### src/rtl/uart_tx_arbiter.sv
// Round-robin arbiter sharing one UART transmitter between two byte FIFOs,
// with optional CR->CRLF expansion and bit-7 masking on the transmitted byte.
module uart_tx_arbiter #(
    parameter int DEPTH = 16,
    parameter bit CRLF  = 1'b1,
    parameter bit MASK7 = 1'b1
) (
    input  logic       eclk,
    input  logic       ereset_n,
    input  logic       a_wr,
    input  logic [7:0] a_data,
    output logic       a_full,
    output logic       a_ovf,
    input  logic       b_wr,
    input  logic [7:0] b_data,
    output logic       b_full,
    output logic       b_ovf,
    output logic [7:0] tx_data,
    output logic       tx_wr,
    input  logic       tx_flag,
    output logic       busy,
    output logic       grant
);

    localparam int AW = $clog2(DEPTH);
    localparam int CW = AW + 1;

    typedef enum logic [1:0] {IDLE, ISSUE, HOLD, WAIT} state_t;

    state_t        state_q;
    logic [7:0]    a_mem_q [DEPTH];
    logic [7:0]    b_mem_q [DEPTH];
    logic [AW-1:0] a_wp_q, a_rp_q, b_wp_q, b_rp_q;
    logic [CW-1:0] a_cnt_q, a_cnt_d, b_cnt_q, b_cnt_d;
    logic          a_ovf_q, b_ovf_q, grant_q, lf_pend_q, tx_wr_q;
    logic [7:0]    tx_data_q;

    logic          a_empty, b_empty, a_push, b_push, a_pop, b_pop;
    logic          pick_v, pick_b;
    logic [7:0]    head;

    assign a_full  = (a_cnt_q == CW'(DEPTH));
    assign b_full  = (b_cnt_q == CW'(DEPTH));
    assign a_empty = (a_cnt_q == '0);
    assign b_empty = (b_cnt_q == '0);
    assign a_ovf   = a_ovf_q;
    assign b_ovf   = b_ovf_q;
    assign tx_data = tx_data_q;
    assign tx_wr   = tx_wr_q;
    assign busy    = (state_q != IDLE);
    assign grant   = grant_q;

    // When both channels hold data, the one that did not win last time is served.
    always_comb begin
        a_push = a_wr && !a_full;
        b_push = b_wr && !b_full;
        pick_v = !a_empty || !b_empty;
        pick_b = (!a_empty && !b_empty) ? !grant_q : !b_empty;
        a_pop  = (state_q == IDLE) && tx_flag && pick_v && !pick_b;
        b_pop  = (state_q == IDLE) && tx_flag && pick_v && pick_b;
        head   = pick_b ? b_mem_q[b_rp_q] : a_mem_q[a_rp_q];

        a_cnt_d = a_cnt_q;
        if (a_push && !a_pop) begin
            a_cnt_d = a_cnt_q + CW'(1);
        end else if (!a_push && a_pop) begin
            a_cnt_d = a_cnt_q - CW'(1);
        end

        b_cnt_d = b_cnt_q;
        if (b_push && !b_pop) begin
            b_cnt_d = b_cnt_q + CW'(1);
        end else if (!b_push && b_pop) begin
            b_cnt_d = b_cnt_q - CW'(1);
        end
    end

    always_ff @(posedge eclk) begin
        if (a_push) a_mem_q[a_wp_q] <= a_data;
        if (b_push) b_mem_q[b_wp_q] <= b_data;
    end

    always_ff @(posedge eclk) begin
        if (!ereset_n) begin
            state_q   <= IDLE;
            tx_wr_q   <= 1'b0;
            tx_data_q <= 8'h00;
            grant_q   <= 1'b1;
            lf_pend_q <= 1'b0;
            a_wp_q    <= '0;
            a_rp_q    <= '0;
            b_wp_q    <= '0;
            b_rp_q    <= '0;
            a_cnt_q   <= '0;
            b_cnt_q   <= '0;
            a_ovf_q   <= 1'b0;
            b_ovf_q   <= 1'b0;
        end else begin
            a_cnt_q <= a_cnt_d;
            b_cnt_q <= b_cnt_d;
            if (a_push) a_wp_q <= a_wp_q + AW'(1);
            if (b_push) b_wp_q <= b_wp_q + AW'(1);
            if (a_pop)  a_rp_q <= a_rp_q + AW'(1);
            if (b_pop)  b_rp_q <= b_rp_q + AW'(1);
            if (a_wr && a_full) a_ovf_q <= 1'b1;
            if (b_wr && b_full) b_ovf_q <= 1'b1;

            case (state_q)
                IDLE: begin
                    if (a_pop || b_pop) begin
                        tx_data_q <= {head[7] & ~MASK7, head[6:0]};
                        grant_q   <= pick_b;
                        lf_pend_q <= CRLF && (head[6:0] == 7'h0D);
                        tx_wr_q   <= 1'b1;
                        state_q   <= ISSUE;
                    end
                end
                ISSUE: begin
                    tx_wr_q <= 1'b0;
                    state_q <= HOLD;
                end
                // The UART's ready flag lags the write strobe by a cycle.
                HOLD: state_q <= WAIT;
                WAIT: begin
                    if (tx_flag) begin
                        if (lf_pend_q) begin
                            tx_data_q <= 8'h0A;
                            lf_pend_q <= 1'b0;
                            tx_wr_q   <= 1'b1;
                            state_q   <= ISSUE;
                        end else begin
                            state_q <= IDLE;
                        end
                    end
                end
                default: state_q <= IDLE;
            endcase
        end
    end

endmodule

### config.mk
export PLATFORM = ihp-sg13g2
export DESIGN_NAME = uart_tx_arbiter
export DESIGN_NICKNAME = d
export VERILOG_FILES = /design/src/rtl/uart_tx_arbiter.sv
export SDC_FILE = /design/constraint.sdc
export NUM_CORES = 1
export LEC_CHECK = 0
export BUFFER_PORTS_ARGS = -buffer_cell sg13g2_buf_2
export CAP_MARGIN = 20
export CELL_PAD_IN_SITES_DETAIL_PLACEMENT = 0
export CELL_PAD_IN_SITES_GLOBAL_PLACEMENT = 2
export CORE_AREA = 20 20 232 392
export DETAILED_ROUTE_END_ITERATION = 6
export DIE_AREA = 0 0 252 412
export PLACE_DENSITY_LB_ADDON = 0.25
export SLEW_MARGIN = 20
export SYNTH_ARGS = -nofsm -noshare
export SYNTH_HDL_FRONTEND = slang
export SYNTH_SLANG_ARGS = --single-unit
### constraint.sdc
create_clock -name eclk -period 1.4 [get_ports eclk]
set_input_delay 0 -clock eclk [delete_from_list [all_inputs] [get_ports eclk]]
set_output_delay 0 -clock eclk [all_outputs]
set_load 0.02 [all_outputs]
==> results.toml, run 1 <==
[synthesis]
synth-compound-area-share = 0.0298
netlist_top_cells_area = "dfrbpq_1 (57%), mux2_1 (18%), mux4_1 (9.4%)"
synth-simple-area-share = 0.0590
ys_seq_area_frac = 0.574
synth_xor_area_frac = 0.0163
synthMuxAreaShare = 0.274
yosysWarnings = 1
synth.distinct_cells = 34
synth_comb_area_leader = "multiplexers"
avgSynthCellArea_sq_um = 24.8
netlist_area_sq_um = 23200
synthesis.instances = 937
ys_seq_elements = 272
synth_top_area_cell = "dfrbpq_1"
synth_top_area_frac = 0.574

[critical_path]
path_class = "reg2reg"
worstPathRequired_ns = 1.54
start_kind = "register"
critical-path-top-delay-family = "simple AND/OR/NAND/NOR gates"
cp_num_buf_inv = 2
cp.arrival_ns = 1.57
path_cells = "nor4_2, buf_2, a21o_2, nand4_1, buf_4, or4_1, o21ai_1, xnor2_1, nor2_1"
crit_slowest_cell = "or4_1"
cp-end-kind = "register"
cpPeakStageDelay_ns = 0.19
critPathMaxFanout = 5

[sta]
skew_ns = 0.00638
rsz0062_at_grt = "yes"
maxSlewViolCount = 0
fin_ws_ns = -0.0251
max_slew_margin = 0.884
hold_viol_final = 0
finalSetupViolations = 2
drv_fanout = 0
worst_pin_slew_ns = 0.291
hold_slack_ns = 0.127
min_period_over_period = 1.02
max_freq_ghz = 0.702
period_minus_slack_ns = 1.43

[clock_tree]
cts_tree = "done"
clkTransAtPathRegs_ns = 0.03
clockBufferDepth = 3
numCtsBuffers = 43
clkSinkCount = 272
ctsHtreeMaxLevel = 3
clock_latency_ns = 0.27
cts_root_buf = "buf_16"

[place]
hpwl_um = 36100
port_buffers = 32
placed_area_sq_um = 26700
gp_congestion = 0.483

[layout]
drive_gt1_frac = 0.165
finalInstanceArea_sq_um = 29700
num_antenna_cells = 0
area_growth_pct = 28.0
multi_input_area_sq_um = 9000
final_cell_mix = "tiehi (272), dfrbpq_1 (265), mux2_1 (231), buf_1 (95), mux4_1 (57)"
nNetsFinal = 1403
seqCellArea_sq_um = 13300
final_common_cell = "tiehi"
nFillCells = 4733

[power_and_ir_drop]
leakage_uw = 3.20
irDropWorstVdd_mv = 25.0
p_per_area_nw_per_um2 = 849

[routing]
wl_um = 46900
drtIter0Drc = 302
dr.pass1.iters = 4
vias = 7887
avgViaCountPerCell = 5.69
ant_nets = 0
wl_per_cell_um = 33.8
drcViolationCount = 0

[floorplanning]
die_w_um = 252
core_area_sq_um = 77600
ios = 36
taps = 0
rows = 97
die_area_sq_um = 104000
start_util = 0.299
die_y_um = 412

[grt]
overflow = 0
grt_util_all_layers = 0.0603
antenna_found_initial = 0
grt_pass1_wl_um = 68800
grt_max_degree = 9
first_global_vias = 8551

[status]
violations = "negative setup slack"
status = "finished, violations left"

[flow_run]
drv_cap = 0

[hold_path]
hp-class = "in2reg"
sequential cells by signal (all words and copies together), names as in the netlist, named ones only:
name	cells
state_q	2
b_wp_q	4
tx_data	7
grant	1
tx_wr	1
a_cnt_q	5
a_ovf	1
b_rp_q	4
a_mem_q	112
lf_pend_q	1
a_rp_q	4
b_ovf	1
b_cnt_q	5
b_mem_q	112
a_wp_q	4
synth_stat cells, drive strengths merged:
| cell | n |
|---|---|
| and3 | 2 |
| nand4 | 5 |
| a21o | 2 |
| nand2 | 35 |
| a22oi | 30 |
| nor2 | 45 |
| or4 | 1 |
| a21oi | 15 |
| and4 | 1 |
| nand2b | 10 |
| nor2b | 10 |
| xnor2 | 18 |
| tielo | 1 |
| tiehi | 1 |
| nand3 | 7 |
| mux4 | 57 |
| mux2 | 231 |
| dfrbpq | 272 |
| nor3 | 11 |
| nor4 | 8 |
| inv | 19 |
| a221oi | 4 |
| o21ai | 16 |
| or2 | 3 |
| buf | 104 |
| and2 | 21 |
| xor2 | 8 |
kinds of logic (layout without fill, tap and decap cells):
logic type | count (synthesis) | after routing
AO/OA/AOI/OAI | 67 | 67
XOR/XNOR | 26 | 26
buffers and inverters | 123 | 301
flip-flops | 272 | 272
multiplexers | 288 | 288
other | 2 | 273
AND/OR/NAND/NOR | 159 | 159
worst paths after layout:
kind / start / endpoint / slack [ns] / cells after the start
setup / recovery: a_cnt_q[0] / b_cnt_q[3] / -0.03 / 9
hold / removal: b_data[5] / b_mem_q[14][5] / 0.13 / 3
hold reg to reg: a_ovf / a_ovf / 0.28 / 2
setup reg to reg: a_cnt_q[0] / b_cnt_q[3] / -0.03 / 9
through the flow:
stage	instances	total power [uW]	setup TNS [ns]	utilization	setup WS (ns)
after floorplan	1208	15700	0	-	0.0265
after global placement	1299	17500	-3.00	0.344	-0.231
after detailed placement	1300	17400	-3.88	0.344	-0.330
after CTS	1377	25200	-0.103	0.379	-0.0557
after global routing	1386	26200	-1.45	0.383	-0.0936
final	1386	25200	-0.0351	0.383	-0.0251
tightest hold or removal path, delay by kind of cell:
family | cells | cell delay (ns)
mux | 1 | 0.14
buf+inv | 2 | 0.22
power breakdown:
part           internal, uW  switching (uW)
logic                  2730            2110
registers             12300             529
clock network          5090            2480
total                 20100            5110
metal layers:
metal   wire length, um  global-route usage  vias up
Metal5                0                   0        -
Metal4              975             0.00121        0
Metal3            16800              0.0778       67
Metal2            29100               0.173     3579
Metal1                -                   -     4241
layout make-up:
type / count / area share
Timing Repair Buffer: 233 / 0.103
Tie cell: 273 / 0.0667
Inverter: 19 / 0.00348
Clock buffer: 49 / 0.0748
Sequential cell: 272 / 0.449
Multi-Input combinational cell: 540 / 0.303
repair_timing:
action / CTS / global route
pin swaps: 6 / 23
endpoints found under the setup margin: 67 / 185
hold buffers: 17 / 0
hold endpoints to repair: 37 / 0
resized for setup: 24 / 50
setup buffers: 11 / 13
Power figures use the tool's default switching activity.
==> run 2: changes to the inputs <==
ABC_AREA = 1   (was default)
CORE_AREA = 20 20 235 399   (was 20 20 232 392)
DIE_AREA = 0 0 255 419   (was 0 0 252 412)
==> run 2 against run 1 <==
- the run ends with design-rule violations, negative setup slack unresolved
- clock power hardly changed
- register-to-register slack worse by 0.09 ns
- die area is 2.9% higher
- final cell count is 57% higher
- utilization is 2.4 points higher
- global-route usage is 0.87 points higher
- sequential share of layout area is 4.0 points lower
- via count is 50% higher
- clock-buffer cell count stayed put
- clock skew is 0.0077 ns higher
- power is 2.4% higher
==> results.toml, run 2 <==
[layout]
drive_gt1_frac = 0.170
area_growth_pct = 36.2
final_cell_mix = "o21ai_1 (285), tiehi (272), dfrbpq_1 (261), nand2_1 (220), buf_1 (187)"
num_antenna_cells = 0
nNetsFinal = 2191
final_common_cell = "o21ai_1"
finalInstanceArea_sq_um = 32700

[critical_path]
regToRegSetupSlack_ns = -0.12
start_kind = "register"
r2r_end = "tx_data[5]"
path_cells = "buf_8, buf_16, buf_16, nand2_2, nand3_1, nand3_1, nand3_1, nand3_1, buf_1, nand3_1, a21oi_1"
cp.arrival_ns = 1.66
worstPathRequired_ns = 1.54
critPathMaxFanout = 5
cp-end-kind = "register"
path_class = "reg2reg"
rr_worst_depth = 11
cp_num_buf_inv = 4
crit_slowest_cell = "nand3_1"
critical-path-top-delay-family = "simple AND/OR/NAND/NOR gates"
path_common_cell = "nand3_1"
cpPeakStageDelay_ns = 0.24

[sta]
skew_ns = 0.0140
max_slew_margin = 0.885
finalSetupViolations = 14
hold_viol_final = 0
min_period_over_period = 1.09
period_minus_slack_ns = 1.52
tns_ns = -0.587
fin_ws_ns = -0.119
max_freq_ghz = 0.658
drv_fanout = 0
rsz0062_at_grt = "yes"
worst_pin_slew_ns = 0.288
maxSlewViolCount = 0

[routing]
drtIter0Drc = 504
wl_metal2_um = 36400
wl_metal3_um = 19100
dr.pass1.iters = 7
vias = 11800
wl_um = 56800
wl_metal4_um = 1350
ant_nets = 0
wl_per_cell_um = 26.1
avgViaCountPerCell = 5.42
drcViolationCount = 4

[clock_tree]
clkSinkCount = 272
ctsHtreeMaxLevel = 3
clock_latency_ns = 0.29
clockBufferDepth = 3
clkTransAtPathRegs_ns = 0.03
cts_root_buf = "buf_16"
cts_tree = "done"
numCtsBuffers = 43

[power_and_ir_drop]
irDropWorstVdd_mv = 10.5
leakage_uw = 3.17
p_per_area_nw_per_um2 = 791
finalPower_uw = 25800

[synthesis]
synth.distinct_cells = 27
synth_top_area_frac = 0.556
netlist_area_sq_um = 24000
synth_common_cells = "o21ai_1 (285), dfrbpq_1 (272), nand2_1 (247)"
ys_seq_elements = 272
netlist_top_cells_area = "dfrbpq_1 (56%), o21ai_1 (11%), nand2_1 (7.5%)"
yosysWarnings = 1
synth-main-ff-cell = "dfrbpq_1"
synthesis.instances = 1574
ys_seq_area_frac = 0.556
synth_top_area_cell = "dfrbpq_1"
synth_most_common_cell = "o21ai_1"
avgSynthCellArea_sq_um = 15.2

[hold_path]
worstHoldEndpoint = "a_mem_q[8][2]"
hp-class = "in2reg"
hold_depth = 3
hp-start = "a_data[2]"

[place]
gp_congestion = 0.464
placed_area_sq_um = 28400
port_buffers = 32
hpwl_um = 44700

[status]
violations = "design-rule violations, negative setup slack"
status = "finished, violations left"

[grt]
grt_pass1_wl_um = 82900
antenna_found_initial = 0
grt_util_all_layers = 0.0690
first_global_vias = 11500
grt_max_degree = 9
overflow = 0

[floorplanning]
die_w_um = 255
taps = 0
die_area_sq_um = 107000
core_area_sq_um = 80300
ios = 36
die_y_um = 419
rows = 99
start_util = 0.299

[flow_run]
drv_cap = 0
run 2: stage by stage:
stage	utilization	cells	setup slack, ns	hold slack, ns
3_3_place_gp	0.354	2018	-0.433	0.197
6_report	0.407	2174	-0.119	0.0695
3_5_place_dp	0.354	2018	-0.394	0.199
2_1_floorplan	-	1845	0.0312	0.0994
4_1_cts	0.393	2119	-0.137	0.0608
5_1_grt	0.407	2174	-0.255	0.0618
run 2: how the worst max path moves through the flow:
stage | depth (start not counted) | slack, ns | end | from
floorplan | 15 | 0.03 | b_cnt_q[4] | a_cnt_q[0]
global placement | 13 | -0.43 | lf_pend_q | register
detailed placement | 13 | -0.39 | lf_pend_q | register
CTS | 10 | -0.14 | tx_data[5] | a_cnt_q[1]
global route | 11 | -0.26 | tx_data[5] | register
finish | 11 | -0.12 | tx_data[5] | register
run 2: timing repair:
action                     4_1_cts  5_1_grt
hold endpoints to repair        89        0
setup buffers                   38       60
cloned                           0        0
gates resized for setup         68      116
setup endpoints to repair      110      195
pin swaps                       36       54
hold buffers                    17        0
run 2: tightest hold or removal path: stages:
cell     delay (ns)
buf_2          0.06
inv_1          0.14
a21oi_1        0.09
run 2: final cells by class:
class / count / area, sq um
repair buffers: 388 / 5010
multi-input cells: 1025 / 9130
fillers: 5075 / 47600
clock buffers: 49 / 2220
tie cells: 273 / 1980
inverters: 167 / 962
flip-flops and latches: 272 / 13300
run 2: cells by family (layout without fill, tap and decap cells):
kind of cell / count (synthesis) / after routing / share of synthesized area
simple gates: 561 / 561 / 0.191
compound gates: 457 / 457 / 0.174
buf+inv: 275 / 604 / 0.0754
flops: 272 / 272 / 0.556
xor+xnor: 7 / 7 / 0.00424
other cells: 2 / 273 / 0.000605
run 2: power by group:
| group | switching (uW) | internal, uW |
|---|---|---|
| Sequential | 462 | 12200 |
| Combinational | 3120 | 2490 |
| Clock | 2460 | 5080 |
| Total | 6040 | 19800 |
run 2: routing by layer:
metal   vias to the layer above  track usage  share of wire
Metal2                     5336        0.204           0.64
Metal3                      149       0.0843           0.34
Metal5                        -            0              0
Metal1                     6307            -              -
Metal4                        0            0          0.024
==> run 3: changes to the inputs <==
GPL_TIMING_DRIVEN = 0   (was default)
==> run 3 against run 2 <==
- the flow finishes with violations (negative setup slack)
- worst setup slack got worse by 0.052 ns
- sequential cell count unchanged
- power rose by 0.82%
- first-iteration DRC count is 59% higher
- clock-buffer cell count stayed put
- largest cell class unchanged
==> results.toml, run 3 (same netlist as run 2, synthesis figures left out) <==
[layout]
nFillCells = 5130
final_cell_mix = "o21ai_1 (285), tiehi (272), dfrbpq_1 (259), nand2_1 (225), buf_1 (163)"
drive_gt1_frac = 0.175
num_antenna_cells = 0
final_common_cell = "o21ai_1"
area_growth_pct = 35.7
nNetsFinal = 2172
finalInstanceArea_sq_um = 32600

[floorplanning]
core_area_sq_um = 80300
die_y_um = 419
rows = 99
start_util = 0.299
taps = 0
die_w_um = 255
die_area_sq_um = 107000
ios = 36

[routing]
drtIter0Drc = 801
wl_metal2_um = 41000
avgViaCountPerCell = 5.78
wl_um = 67700
wl_metal3_um = 21200
dr.pass1.iters = 4
vias = 12500
ant_nets = 0
drcViolationCount = 0
wl_metal4_um = 5420
wl_per_cell_um = 31.4

[place]
port_buffers = 24
gp_congestion = 0.481
hpwl_um = 52000
preCtsSetupSlack_ns = -0.911
placed_area_sq_um = 26800

[sta]
max_slew_margin = 0.854
fin_ws_ns = -0.171
finalSetupViolations = 17
hold_viol_final = 0
min_period_over_period = 1.12
maxSlewViolCount = 0
worst_pin_slew_ns = 0.365
period_minus_slack_ns = 1.57
drv_fanout = 0
rsz0062_at_grt = "yes"
skew_ns = 0.00461
max_freq_ghz = 0.637

[status]
status = "finished, violations left"
violations = "negative setup slack"

[grt]
first_global_vias = 12000
grt_pass1_wl_um = 95700
grt_util_all_layers = 0.0826
overflow = 0
grt_max_degree = 9
antenna_found_initial = 0

[critical_path]
cp-end-kind = "register"
cp.arrival_ns = 1.72
critPathMaxFanout = 8
start_kind = "register"
path_class = "reg2reg"
worstPathRequired_ns = 1.55

[power_and_ir_drop]
internal_power_uw = 19700
p_per_area_nw_per_um2 = 800
irDropWorstVdd_mv = 23.0
p_clk_frac = 0.293
switchingPower_uw = 6320
leakage_uw = 3.17
switching_share = 0.243
power_frac_comb = 0.220
seq_power_share = 0.487

[clock_tree]
clkTransAtPathRegs_ns = 0.03
clockBufferDepth = 3
clock_latency_ns = 0.27
clkSinkCount = 272
ctsHtreeMaxLevel = 3
numCtsBuffers = 43
cts_tree = "done"
cts_root_buf = "buf_16"

[flow_run]
drv_cap = 0

[hold_path]
hp-class = "in2reg"
run 3: changes by cell type in the layout (fill, tap and decap cells not counted), moves of 3 or more:
cell           before  now
buf_1             187  163
inv_2              17   13
buf_8              81   75
buf_4              18   32
dlygate4sd3_1      17   14
inv_4               4    8
nand2_1           220  225
nand2_2            39   34
nor2b_2            13   16
nor2b_1             9    6
run 3: what timing repair did:
| action | CTS | global route |
|---|---|---|
| gates cloned | 0 | 0 |
| pin swaps | 49 | 62 |
| hold buffers | 14 | 0 |
| hold endpoints to repair | 63 | 0 |
| gates resized for setup | 312 | 115 |
| setup buffers | 90 | 64 |
| endpoints found under the setup margin | 252 | 238 |
run 3: worst paths after layout:
kind / end / slack [ns] / cells after the start / from
setup reg to reg: lf_pend_q / -0.17 / 14 / register
setup / recovery: lf_pend_q / -0.17 / 14 / register
hold reg to reg: b_ovf / 0.28 / 2 / b_ovf
hold / removal: a_mem_q[2][3] / 0.04 / 3 / a_data[3]
run 3: metal layers:
layer	GRT usage	share of wire	vias to the layer above
Metal5	0	0	-
Metal1	-	-	6300
Metal3	0.0924	0.31	403
Metal2	0.243	0.61	5748
Metal4	0.0121	0.080	0
run 3: power by group through the flow:
| stage | Combinational (uW) | Sequential, uW | Clock [uW] |
|---|---|---|---|
| 2_1_floorplan | 2860 | 12600 | 0 |
| 3_3_place_gp | 4210 | 12700 | 0 |
| 3_5_place_dp | 4410 | 12700 | 0 |
| 4_1_cts | 5210 | 12700 | 7730 |
| 5_1_grt | 6360 | 12800 | 8010 |
| 6_report | 5720 | 12700 | 7640 |
run 3: layout make-up:
class | count | area (sq um) | area share
Sequential cell | 272 | 13300 | 0.410
Inverter | 167 | 1000 | 0.0308
Multi-Input combinational cell | 1025 | 9120 | 0.280
Clock buffer | 49 | 2220 | 0.0683
Timing Repair Buffer | 274 | 3560 | 0.109
Tie cell | 273 | 1980 | 0.0609
Buffer | 95 | 1330 | 0.0409
run 3: critical path: stages (launching register included):
cell	delay (ns)
dfrbpq_2	0.18
buf_8	0.09
inv_8	0.04
buf_2	0.11
buf_8	0.10
a21oi_1	0.07
o21ai_1	0.11
nand3_1	0.08
nand3_1	0.19
nand3_1	0.11
nand2_1	0.07
nand2b_1	0.10
nor2_2	0.06
nand2_2	0.08
a21oi_2	0.06
run 3: stage by stage:
step	total power, uW	setup TNS [ns]	hold WS, ns	instances	util
global placement	16900	-52.14	0.196	1869	0.326
finish	26000	-1.04	0.0387	2155	0.405
floorplan	15500	0	0.0994	1845	-
detailed placement	17100	-78.58	0.197	1959	0.334
CTS	25600	-1.91	0.0121	2097	0.392
global route	27200	-7.20	0.0223	2155	0.405
